<file path="src/rtl/apb_timer_pkg.sv">
// Shared definitions for the APB timer: register offsets, bit positions and
// the bus-handshake state encoding.
package apb_timer_pkg;

    localparam logic [4:0] TCR  = 5'h00;
    localparam logic [4:0] TCNT = 5'h04;
    localparam logic [4:0] PSC  = 5'h08;
    localparam logic [4:0] ARR  = 5'h0C;
    localparam logic [4:0] SR   = 5'h10;

    localparam int TCR_EN      = 0;
    localparam int TCR_ONESHOT = 1;
    localparam int TCR_UIE     = 2;
    localparam int TCR_CLR     = 3;

    localparam int SR_UIF = 0;

    typedef enum logic [1:0] {
        IDLE,
        WAIT,
        READY
    } apb_state_t;

    // The block decodes word addresses only; byte lanes are ignored.
    function automatic logic [4:0] reg_offset(input logic [2:0] word);
        return {word, 2'b00};
    endfunction

endpackage

</file>
<file path="src/rtl/apb_timer_core.sv">
// Prescaler plus auto-reload up-counter. Produces a one-cycle update pulse on
// every reload and a stop request when running in one-shot mode.
module apb_timer_core
    import apb_timer_pkg::*;
#(
    parameter int CNT_W = 16,
    parameter int PSC_W = 16
) (
    input  logic             clk,
    input  logic             rst,
    input  logic             en,
    input  logic             clr,
    input  logic [PSC_W-1:0] psc,
    input  logic [CNT_W-1:0] arr,
    input  logic             oneshot,
    output logic [CNT_W-1:0] tcnt,
    output logic             update,
    output logic             oneshot_stop
);

    logic [PSC_W-1:0] pcnt;
    logic             tick;
    logic             wrap;

    assign tick = en && (pcnt == psc);
    assign wrap = (tcnt == arr);

    // A clear committed on the same edge suppresses the reload event.
    assign update       = tick && wrap && !clr;
    assign oneshot_stop = update && oneshot;

    always_ff @(posedge clk or posedge rst) begin
        if (rst) begin
            pcnt <= '0;
            tcnt <= '0;
        end else if (clr) begin
            pcnt <= '0;
            tcnt <= '0;
        end else if (en) begin
            pcnt <= tick ? '0 : pcnt + PSC_W'(1);
            if (tick) begin
                tcnt <= wrap ? '0 : tcnt + CNT_W'(1);
            end
        end
    end

endmodule

</file>
<file path="src/rtl/apb_timer_periph.sv">
// APB slave wrapper for the timer: one-wait-state handshake FSM, control and
// status registers, and the level interrupt output.
module apb_timer_periph
    import apb_timer_pkg::*;
#(
    parameter int CNT_W = 16,
    parameter int PSC_W = 16
) (
    input  logic        PCLK,
    input  logic        PRESET,
    input  logic [31:0] PADDR,
    input  logic [31:0] PWDATA,
    input  logic        PWRITE,
    input  logic        PENABLE,
    input  logic        PSEL,
    output logic [31:0] PRDATA,
    output logic        PREADY,
    output logic        irq
);

    apb_state_t       state;
    apb_state_t       state_nxt;
    logic             commit;

    logic             en;
    logic             oneshot;
    logic             uie;
    logic             uif;
    logic [PSC_W-1:0] psc;
    logic [CNT_W-1:0] arr;
    logic [CNT_W-1:0] tcnt;
    logic             update;
    logic             oneshot_stop;

    logic [4:0]       reg_off;
    logic             wr;
    logic             rd;
    logic             wr_tcr;
    logic             wr_psc;
    logic             wr_arr;
    logic             wr_sr;
    logic             clr;
    logic [31:0]      rdata;
    logic             unused_bits;

    always_ff @(posedge PCLK or posedge PRESET) begin
        if (PRESET) begin
            state <= IDLE;
        end else begin
            state <= state_nxt;
        end
    end

    // WAIT swallows an access phase the master holds past PREADY, so a held
    // PSEL/PENABLE never commits the same transfer twice.
    always_comb begin
        state_nxt = state;
        commit    = 1'b0;
        case (state)
            IDLE: begin
                if (PSEL && PENABLE) begin
                    commit    = 1'b1;
                    state_nxt = READY;
                end
            end
            READY: begin
                state_nxt = (PSEL && PENABLE) ? WAIT : IDLE;
            end
            WAIT: begin
                if (!(PSEL && PENABLE)) begin
                    state_nxt = IDLE;
                end
            end
            default: begin
                state_nxt = IDLE;
            end
        endcase
    end

    assign PREADY = (state == READY);

    assign reg_off = reg_offset(PADDR[4:2]);
    assign wr      = commit && PWRITE;
    assign rd      = commit && !PWRITE;
    assign wr_tcr  = wr && (reg_off == TCR);
    assign wr_psc  = wr && (reg_off == PSC);
    assign wr_arr  = wr && (reg_off == ARR);
    assign wr_sr   = wr && (reg_off == SR);
    assign clr     = wr_tcr && PWDATA[TCR_CLR];

    assign unused_bits = ^{PADDR[31:5], PADDR[1:0], PWDATA};

    always_comb begin
        rdata = '0;
        case (reg_off)
            TCR: begin
                rdata[TCR_EN]      = en;
                rdata[TCR_ONESHOT] = oneshot;
                rdata[TCR_UIE]     = uie;
            end
            TCNT:    rdata[CNT_W-1:0] = tcnt;
            PSC:     rdata[PSC_W-1:0] = psc;
            ARR:     rdata[CNT_W-1:0] = arr;
            SR:      rdata[SR_UIF]    = uif;
            default: rdata = '0;
        endcase
    end

    // Software writes to TCR beat the one-shot auto-stop; a hardware update
    // beats a software clear of UIF.
    always_ff @(posedge PCLK or posedge PRESET) begin
        if (PRESET) begin
            en      <= 1'b0;
            oneshot <= 1'b0;
            uie     <= 1'b0;
            uif     <= 1'b0;
            psc     <= '0;
            arr     <= '0;
            PRDATA  <= '0;
        end else begin
            if (wr_tcr) begin
                en      <= PWDATA[TCR_EN];
                oneshot <= PWDATA[TCR_ONESHOT];
                uie     <= PWDATA[TCR_UIE];
            end else if (oneshot_stop) begin
                en <= 1'b0;
            end
            if (wr_psc) begin
                psc <= PWDATA[PSC_W-1:0];
            end
            if (wr_arr) begin
                arr <= PWDATA[CNT_W-1:0];
            end
            if (update) begin
                uif <= 1'b1;
            end else if (wr_sr && PWDATA[SR_UIF]) begin
                uif <= 1'b0;
            end
            if (rd) begin
                PRDATA <= rdata;
            end
        end
    end

    assign irq = uif && uie;

    apb_timer_core #(
        .CNT_W(CNT_W),
        .PSC_W(PSC_W)
    ) u_core (
        .clk         (PCLK),
        .rst         (PRESET),
        .en          (en),
        .clr         (clr),
        .psc         (psc),
        .arr         (arr),
        .oneshot     (oneshot),
        .tcnt        (tcnt),
        .update      (update),
        .oneshot_stop(oneshot_stop)
    );

endmodule

</file>
<file path="config.mk">
export PLATFORM = ihp-sg13g2
export DESIGN_NAME = apb_timer_periph
export DESIGN_NICKNAME = d
export VERILOG_FILES = /design/src/rtl/apb_timer_pkg.sv /design/src/rtl/apb_timer_core.sv /design/src/rtl/apb_timer_periph.sv
export SDC_FILE = /design/constraint.sdc
export NUM_CORES = 1
export LEC_CHECK = 0
export ABC_AREA = 0
export BUFFER_PORTS_ARGS = -buffer_cell sg13g2_buf_2
export CELL_PAD_IN_SITES_DETAIL_PLACEMENT = 1
export CELL_PAD_IN_SITES_GLOBAL_PLACEMENT = 1
export CORE_MARGIN = 25
export CORE_UTILIZATION = 41
export DETAILED_ROUTE_END_ITERATION = 12
export HOLD_SLACK_MARGIN = 0.15
export PLACE_DENSITY = 0.85
export SYNTH_ARGS = -nofsm -noshare
export SYNTH_HDL_FRONTEND = slang
export SYNTH_SLANG_ARGS = --single-unit
export TNS_END_PERCENT = 1
</file>
<file path="constraint.sdc">
create_clock -name PCLK -period 2.1 [get_ports PCLK]
set_clock_uncertainty 0.05 [all_clocks]
set_input_delay 0.105 -clock PCLK [delete_from_list [all_inputs] [get_ports PCLK]]
set_output_delay 0.105 -clock PCLK [all_outputs]
set_load 0.05 [all_outputs]
</file>
==> flow_summary.yaml, run 1 <==
outcome:
  status: "complete, but fails checks"
  violations: "fanout limit"
clock_network:
  cts_tree: "built"
  insertion_delay_ns: 0.30
  cts_made_buffers: 17
  clockBufferDepth: 2
  htreeDepth: 4
  cts.clk_slew.worst_paths_ns: 0.03
  cts_sinks: 86
  root_buffer: "buf_8"
  postCtsResizedCells: 0
synthesis:
  netlist.top_cell.by_area: "dfrbpq_1"
  synthTopCellsByArea: "dfrbpq_1 49%, mux2_1 7.8%, o21ai_1 4.9%"
  ys_seq_elements: 86
  ys_seq_area_share_pct: 48.9
  yosys.area.top_type_share_pct: 48.9
  syn_inst: 487
  synth_warnings: 1
  synth_cell_type_count: 36
  synth_flop_cell: "dfrbpq_1"
  synthesis.area_um2: 8620
  syn_area_per_cell_um2: 17.7
setup_path:
  cp_num_buf_inv: 4
  crit_path_top_delay_cell: "dlygate4sd3_1"
  max_stage_delay_ns: 0.39
  crit_path_max_fanout: 8
  arrival_ns: 2.10
  end_kind: "flop"
  cp-start-kind: "primary input"
  worst-setup-path-type: "in -> reg"
  cp_top_family: "buffers and inverters"
  crit_chain: "dlygate4sd3_1, buf_2, and2_1, dlygate4sd3_1, and2_1, nand3_1, nor2_1, buf_1, mux2_1"
  crit_required_ns: 2.22
global_routing:
  globalRouteTotalUtil_pct: 6.95
  grt_pass1_vias: 4057
  grt_max_degree: 17
  grt_pass1_wl_um: 30100
  antenna_found_initial: 0
  grt-ovfl-total: 0
route:
  metal2_length_um: 10300
  vias: 3845
  via_per_inst: 6.58
  drc: 0
  antenna_left: 0
  metal3_length_um: 8360
  routed_wl_um: 19400
  routedWlPerCell_um: 33.1
  drt-pass1-iter-count: 4
  metal4_length_um: 662
  dr.first_iter.drc_count: 284
sta:
  period_needed_ns: 1.98
  period_share_pct: 94.2
  tightest_slew_ns: 0.393
  finalMaxSlewViolations: 0
  finalSetupViolCount: 0
  setup_ws_ns: 0.121
  setup_tns_ns: 0
  drv_fanout: 1
  max-slew-margin-rel_pct: 84.3
  finalHoldViolCount: 0
  max_freq_mhz: 505
  rsz0062_at_grt: "no"
finish:
  mostFrequentLayoutCells: "86 x dfrbpq_1, 47 x o21ai_1, 45 x buf_2, 38 x buf_1, 37 x mux2_1"
  final_common_cell: "dfrbpq_1"
  final_layout_size_suffix_gt1_share_pct: 11.6
  syn2layout_area_growth_pct: 15.8
  num-fill-cells: 1316
  final_nets: 645
  antenna_cells: 0
placed_design:
  dpl.hpwl_um: 14100
  place_ws_ns: 0.342
  port_buffers: 41
  gp_congestion: 0.500
floorplanning:
  n_tap_cell: 0
  io_pins: 103
  initial_utilization_pct: 42.6
  core_um2: 20200
  die_w_um: 195
  die_area_um2: 38000
  die_h_um: 195
  placementRows: 37
worst_hold_path:
  hp-class: "in -> reg"
power_and_ir_drop:
  power.leakage_nw: 650
  p_per_area_nw_per_um2: 538
  max-vdd-ir-drop_uv: 14700
job:
  cap_viol_max_count: 0
==> area by class of cell <==
class / instances / area (um^2) / share of cell area, %
Clock buffer: 17 / 749 / 7.51
Clock inverter: 10 / 54.4 / 0.545
Inverter: 22 / 120 / 1.20
Multi-Input combinational cell: 325 / 3640 / 36.4
Sequential cell: 86 / 4210 / 42.2
Tie cell: 16 / 116 / 1.16
Timing Repair Buffer: 108 / 1090 / 10.9
==> worst paths after layout <==
check	startpoint	end	slack [ns]	cells after the start
worst min-delay path	PENABLE	en$_DFFE_PP0P_	0.23	5
worst max-delay path	PSEL	psc[4]$_DFFE_PP0P_	0.12	9
min in group asynchronous	PRESET	u_core.pcnt[14]$_DFFE_PP0P_	0.46	3
worst max register to register	u_core.tcnt[5]$_DFFE_PP0P_	u_core.tcnt[12]$_DFFE_PP0P_	0.27	8
worst min register to register	PRDATA[15]$_DFFE_PP0P_	PRDATA[15]$_DFFE_PP0P_	0.23	2
max in group asynchronous	PRESET	PRDATA[9]$_DFFE_PP0P_	0.93	6
==> worst min-delay path, stage by stage <==
cell	delay [ns]
buf_2	0.06
and2_1	0.09
nand4_1	0.12
o21ai_1	0.08
a21oi_1	0.05
==> cell families after synthesis <==
kind of cell,share of synthesized area [%]
AO/OA/AOI/OAI,10.0
other,0.0842
multiplexers,8.68
flip-flops,48.9
AND/OR/NAND/NOR,16.1
XOR/XNOR,7.41
buffers and inverters,8.80
==> layer usage <==
layer	vias up	track usage, %	share of wire, %
Metal3	103	10.4	43
Metal4	4	0.286	3.4
Metal5	-	0	0.23
Metal2	1836	17.9	53
Metal1	1902	-	-
==> state kept, by name, indices dropped and copies added, names as in the netlist <==
register     count
PRDATA          16
arr             16
psc             16
u_core.pcnt     16
u_core.tcnt     16
state            2
en               1
oneshot          1
uie              1
uif              1
==> cells in the mapped netlist (2+ instances only) <==
| library cell | number |
|---|---|
| nor2b_1 | 10 |
| inv_1 | 22 |
| or3_1 | 3 |
| and2_1 | 11 |
| nor2_1 | 33 |
| xor2_1 | 21 |
| nand3b_1 | 7 |
| buf_1 | 24 |
| nand3_1 | 11 |
| buf_4 | 9 |
| nor3_1 | 7 |
| a21oi_2 | 2 |
| buf_8 | 8 |
| o21ai_1 | 47 |
| xnor2_1 | 23 |
| a21o_1 | 2 |
| buf_2 | 11 |
| mux4_1 | 2 |
| nand2b_1 | 5 |
| nand4_1 | 20 |
| mux2_1 | 37 |
| nor4_1 | 6 |
| a21oi_1 | 20 |
| nand2_1 | 32 |
| and4_1 | 2 |
| a22oi_1 | 17 |
| dfrbpq_1 | 86 |
==> report_power, final <==
| group | switching [mW] | internal [mW] |
|---|---|---|
| Clock | 0.543 | 1.15 |
| Sequential | 0.250 | 2.61 |
| Combinational | 0.458 | 0.357 |
| Total | 1.25 | 4.12 |
==> metrics by stage <==
| step | std cells | power (mW) | hold slack [ns] | utilization, % | cell area [um^2] |
|---|---|---|---|---|---|
| global route | 584 | 5.58 | 0.238 | 49.4 | 9980 |
| finish | 584 | 5.37 | 0.227 | 49.4 | 9980 |
| global placement | 531 | 3.60 | 0.221 | 43.4 | 8760 |
| floorplan | 502 | 3.47 | 0.177 | - | 8730 |
| detailed placement | 531 | 3.64 | 0.225 | 43.4 | 8760 |
| CTS | 582 | 5.36 | 0.197 | 49.3 | 9960 |
==> timing repair <==
item / in CTS / in global routing
hold buffers: 24 / 0
endpoints found under the setup margin: 0 / 2
endpoints found under the hold margin: 46 / 0
setup buffers: 0 / 2
Note: power is estimated with default switching activity, not from simulation.
==> run 2: changes to the inputs <==
- CAP_MARGIN: unset -> 20
- CELL_PAD_IN_SITES_GLOBAL_PLACEMENT: 1 -> 2
- CORE_UTILIZATION: 41 -> 37
- PLACE_DENSITY: 0.85 -> 0.9
==> run 2 against run 1 <==
Net effect: the run still ends with fanout limit unresolved; sequential share of layout area up 0.13 points; via count is 3.4% lower; largest power group unchanged; die area increased by 8.0%.
==> flow_summary.yaml, run 2 (same netlist as run 1, synthesis figures left out) <==
sta:
  max_freq_mhz: 523
  rsz0062_at_grt: "no"
  period_share_pct: 91.0
  period_needed_ns: 1.91
  drv_fanout: 1
  tightest_slew_ns: 0.401
  max-slew-margin-rel_pct: 84.0
  finalHoldViolCount: 0
  finalSetupViolCount: 0
  hold-worst-slack_ns: 0.182
  finalMaxSlewViolations: 0
  setup_tns_ns: 0
placed_design:
  placed_area_um2: 8780
  dpl.hpwl_um: 15000
  gp_congestion: 0.508
  port_buffers: 41
outcome:
  status: "complete, but fails checks"
  violations: "fanout limit"
power_and_ir_drop:
  finalPower_mw: 5.36
  max-vdd-ir-drop_uv: 9110
  p_per_area_nw_per_um2: 538
  power.leakage_nw: 794
clock_network:
  cts_sinks: 86
  insertion_delay_ns: 0.30
  htreeDepth: 4
  cts_made_buffers: 17
  cts.clk_slew.worst_paths_ns: 0.03
  root_buffer: "buf_8"
  cts_tree: "built"
  clockBufferDepth: 2
finish:
  syn2layout_area_growth_pct: 15.5
  final_layout_size_suffix_gt1_share_pct: 11.9
  mostFrequentLayoutCells: "86 x dfrbpq_1, 47 x o21ai_1, 44 x buf_2, 37 x mux2_1, 37 x buf_1"
  num-fill-cells: 1485
  final_common_cell: "dfrbpq_1"
  final_nets: 642
  finalInstanceArea_um2: 9950
  multi_input_area_um2: 3640
  fin_util_pct: 44.4
  register_area_um2: 4210
  antenna_cells: 0
floorplanning:
  core_um2: 22400
  initial_utilization_pct: 38.4
  die_h_um: 203
  placementRows: 39
  die_area_um2: 41000
  io_pins: 103
  n_tap_cell: 0
  die_w_um: 203
route:
  routedWlPerCell_um: 32.7
  metal4_length_um: 399
  antenna_left: 0
  dr.first_iter.drc_count: 232
  drt-pass1-iter-count: 4
  vias: 3716
  metal3_length_um: 8350
  routed_wl_um: 19000
  metal2_length_um: 10300
  drc: 0
  via_per_inst: 6.40
setup_path:
  end_kind: "flop"
  worstRegToRegCells: 8
  worst-setup-path-type: "in -> reg"
  arrival_ns: 2.03
  cp-start-kind: "primary input"
  crit_path_max_fanout: 8
  crit_required_ns: 2.21
global_routing:
  grt_pass1_vias: 4099
  grt_max_degree: 17
  grt_pass1_wl_um: 29700
  globalRouteTotalUtil_pct: 6.25
  antenna_found_initial: 0
  grt-ovfl-total: 0
worst_hold_path:
  hp-class: "in -> reg"
  holdPathStages: 4
job:
  cap_viol_max_count: 0
run 2: cell count changes in the layout (fill, tap and decap cells not counted), sizes merged:
cell	previous run	this run
dlygate4sd3	24	22
buf	101	100
run 2: critical path: stages:
cell	delay, ns
dlygate4sd3_1	0.35
buf_2	0.07
and2_1	0.11
dlygate4sd3_1	0.40
and2_1	0.14
nand2b_1	0.07
buf_1	0.18
nand2b_1	0.28
buf_1	0.21
o21ai_1	0.12
run 2: timing repair:
action | 4_1_cts | 5_1_grt
gates resized for setup | 0 | 1
endpoints found under the hold margin | 44 | 3
setup endpoints to repair | 0 | 6
hold buffers | 21 | 1
setup buffers | 0 | 0
run 2: report_power, final:
part / switching, mW / total, mW / internal [mW]
Combinational: 0.460 / 0.816 / 0.356
Clock: 0.537 / 1.69 / 1.15
Sequential: 0.238 / 2.85 / 2.61
run 2: layout make-up:
cell class	instances	share of cell area, %
flip-flops and latches	86	42.3
tie cells	16	1.17
clock buffers	17	7.53
inverters	22	1.20
clock inverters	10	0.547
repair buffers	105	10.6
multi-input cells	325	36.6
run 2: per-layer routing:
layer   track usage (%)  share of wire, %  up-vias
Metal5                0                 0        -
Metal4            0.116               2.1        0
Metal3             9.74                44       60
Metal2             15.8                54     1755
Metal1                -                 -     1901
run 2: metrics by stage:
stage               setup slack, ns  instances
finish                        0.189        581
global route                 0.0767        581
CTS                           0.119        580
detailed placement            0.358        532
floorplan                     0.249        502
global placement              0.418        532
run 2: final timing paths:
kind	startpoint	end	slack [ns]
max in group asynchronous	PRESET	PRDATA[12]$_DFFE_PP0P_	0.79
max reg2reg	u_core.tcnt[1]$_DFFE_PP0P_	u_core.tcnt[4]$_DFFE_PP0P_	0.35
min in group asynchronous	PRESET	u_core.pcnt[2]$_DFFE_PP0P_	0.52
min reg2reg	PRDATA[8]$_DFFE_PP0P_	PRDATA[8]$_DFFE_PP0P_	0.23
min	PADDR[3]	psc[12]$_DFFE_PP0P_	0.18
max	PSEL	PRDATA[11]$_DFFE_PP0P_	0.19
==> run 3: changes to the inputs <==
- MAX_ROUTING_LAYER: unset -> Metal4
- SETUP_SLACK_MARGIN: unset -> 0.2
==> run 3 against run 2 <==
Net effect: the run still ends with fanout limit unresolved; wire length about the same; clock-buffer cell count unchanged; final cell count decreased by 0.17%; utilization is 0.089 points lower; register-to-register slack better by 0.02 ns; via count up 0.22%.
==> flow_summary.yaml, run 3 (same netlist as run 1, synthesis figures left out) <==
setup_path:
  end_kind: "flop"
  crit_path_max_fanout: 7
  crit_required_ns: 2.22
  worst-setup-path-type: "reg -> reg"
  cp-start-kind: "flop"
  arrival_ns: 1.85
floorplanning:
  core_um2: 22400
  die_area_um2: 41000
  die_h_um: 203
  placementRows: 39
  initial_utilization_pct: 38.4
  io_pins: 103
  n_tap_cell: 0
  die_w_um: 203
finish:
  fin_util_pct: 44.3
  mostFrequentLayoutCells: "86 x dfrbpq_1, 47 x o21ai_1, 44 x buf_2, 37 x mux2_1, 37 x buf_1"
  num-fill-cells: 1492
  antenna_cells: 0
  final_common_cell: "dfrbpq_1"
  final_layout_size_suffix_gt1_share_pct: 11.7
  final_nets: 641
  syn2layout_area_growth_pct: 15.2
sta:
  finalHoldViolCount: 0
  finalMaxSlewViolations: 0
  period_share_pct: 82.3
  finalSetupViolCount: 0
  rsz0062_at_grt: "no"
  max-slew-margin-rel_pct: 83.9
  max_freq_mhz: 579
  setup_tns_ns: 0
  tightest_slew_ns: 0.404
  period_needed_ns: 1.73
  drv_fanout: 1
clock_network:
  cts_tree: "built"
  postCtsResizedCells: 0
  postCtsSetupRepairBufs: 0
  postCtsHoldBufs: 21
  root_buffer: "buf_8"
  cts_sinks: 86
  cts.clk_slew.worst_paths_ns: 0.03
  clockBufferDepth: 2
  htreeDepth: 4
  cts_made_buffers: 17
  insertion_delay_ns: 0.30
job:
  cap_viol_max_count: 0
power_and_ir_drop:
  p_per_area_nw_per_um2: 539
  power.leakage_nw: 794
  max-vdd-ir-drop_uv: 9150
route:
  dr.first_iter.drc_count: 197
  vias: 3724
  routed_wl_um: 19000
  routedWlPerCell_um: 32.8
  via_per_inst: 6.42
  antenna_left: 0
  drt-pass1-iter-count: 4
  metal4_length_um: 490
  metal3_length_um: 8360
  metal2_length_um: 10200
  drc: 0
placed_design:
  gp_congestion: 0.632
  port_buffers: 41
  dpl.hpwl_um: 15000
global_routing:
  grt_max_degree: 17
  grt_pass1_vias: 4160
  antenna_found_initial: 0
  globalRouteTotalUtil_pct: 8.71
  grt_pass1_wl_um: 29800
  grt-ovfl-total: 0
worst_hold_path:
  hp-class: "in -> async"
outcome:
  status: "complete, but fails checks"
  violations: "fanout limit"
-- run 3: changes by cell type in the layout (fill, tap and decap cells not counted) --
cell           before  now
dlygate4sd3_1      22   21
nor2_2              2    1
nor2_1             32   33
-- run 3: worst paths after layout --
kind | startpoint | end | slack, ns | cells past startpoint
setup / recovery | u_core.tcnt[1]$_DFFE_PP0P_ | u_core.tcnt[11]$_DFFE_PP0P_ | 0.37 | 8
hold / removal | PRESET | u_core.pcnt[2]$_DFFE_PP0P_ | 0.15 | 2
setup reg to reg | u_core.tcnt[1]$_DFFE_PP0P_ | u_core.tcnt[11]$_DFFE_PP0P_ | 0.37 | 8
hold reg to reg | PRDATA[8]$_DFFE_PP0P_ | PRDATA[8]$_DFFE_PP0P_ | 0.23 | 2
max in group asynchronous | PRESET | arr[9]$_DFFE_PP0P_ | 1.18 | 5
min in group PCLK | PADDR[3] | uif$_DFFE_PP0P_ | 0.18 | 5
-- run 3: layout make-up --
type / instances / area (um^2) / share of cell area, %
Sequential cell: 86 / 4210 / 42.4
Inverter: 22 / 120 / 1.21
Multi-Input combinational cell: 325 / 3640 / 36.6
Tie cell: 16 / 116 / 1.17
Clock inverter: 10 / 54.4 / 0.548
Timing Repair Buffer: 104 / 1040 / 10.5
Clock buffer: 17 / 749 / 7.55
-- run 3: power by group --
| group | internal (mW) | total, mW | switching (mW) |
|---|---|---|---|
| clock network | 1.15 | 1.69 | 0.538 |
| registers | 2.61 | 2.85 | 0.236 |
| logic | 0.355 | 0.813 | 0.458 |
-- run 3: metrics by stage --
| step | std cells | setup WS, ns | total power [mW] | hold WS (ns) | instance area, um^2 |
|---|---|---|---|---|---|
| 6_report | 580 | 0.372 | 5.35 | 0.148 | 9930 |
| 3_3_place_gp | 532 | 0.418 | 3.61 | 0.222 | 8780 |
| 3_5_place_dp | 532 | 0.358 | 3.65 | 0.228 | 8780 |
| 2_1_floorplan | 502 | 0.249 | 3.47 | 0.177 | 8730 |
| 4_1_cts | 580 | 0.314 | 5.38 | 0.151 | 9930 |
| 5_1_grt | 580 | 0.214 | 5.56 | 0.161 | 9930 |
-- run 3: critical path, cell delays in order, from the launching register on --
cell	delay, ns
dfrbpq_1	0.25
xnor2_1	0.17
nand4_1	0.15
nor4_1	0.37
buf_2	0.21
buf_2	0.14
nor2b_1	0.05
o21ai_1	0.13
a21oi_2	0.09
-- run 3: layer usage --
| layer | GRT usage, % | vias up | part of all wire (%) |
|---|---|---|---|
| Metal5 | - | - | 0 |
| Metal1 | - | 1892 | - |
| Metal2 | 15.8 | 1755 | 53 |
| Metal3 | 9.80 | 77 | 44 |
| Metal4 | 0.264 | 0 | 2.6 |
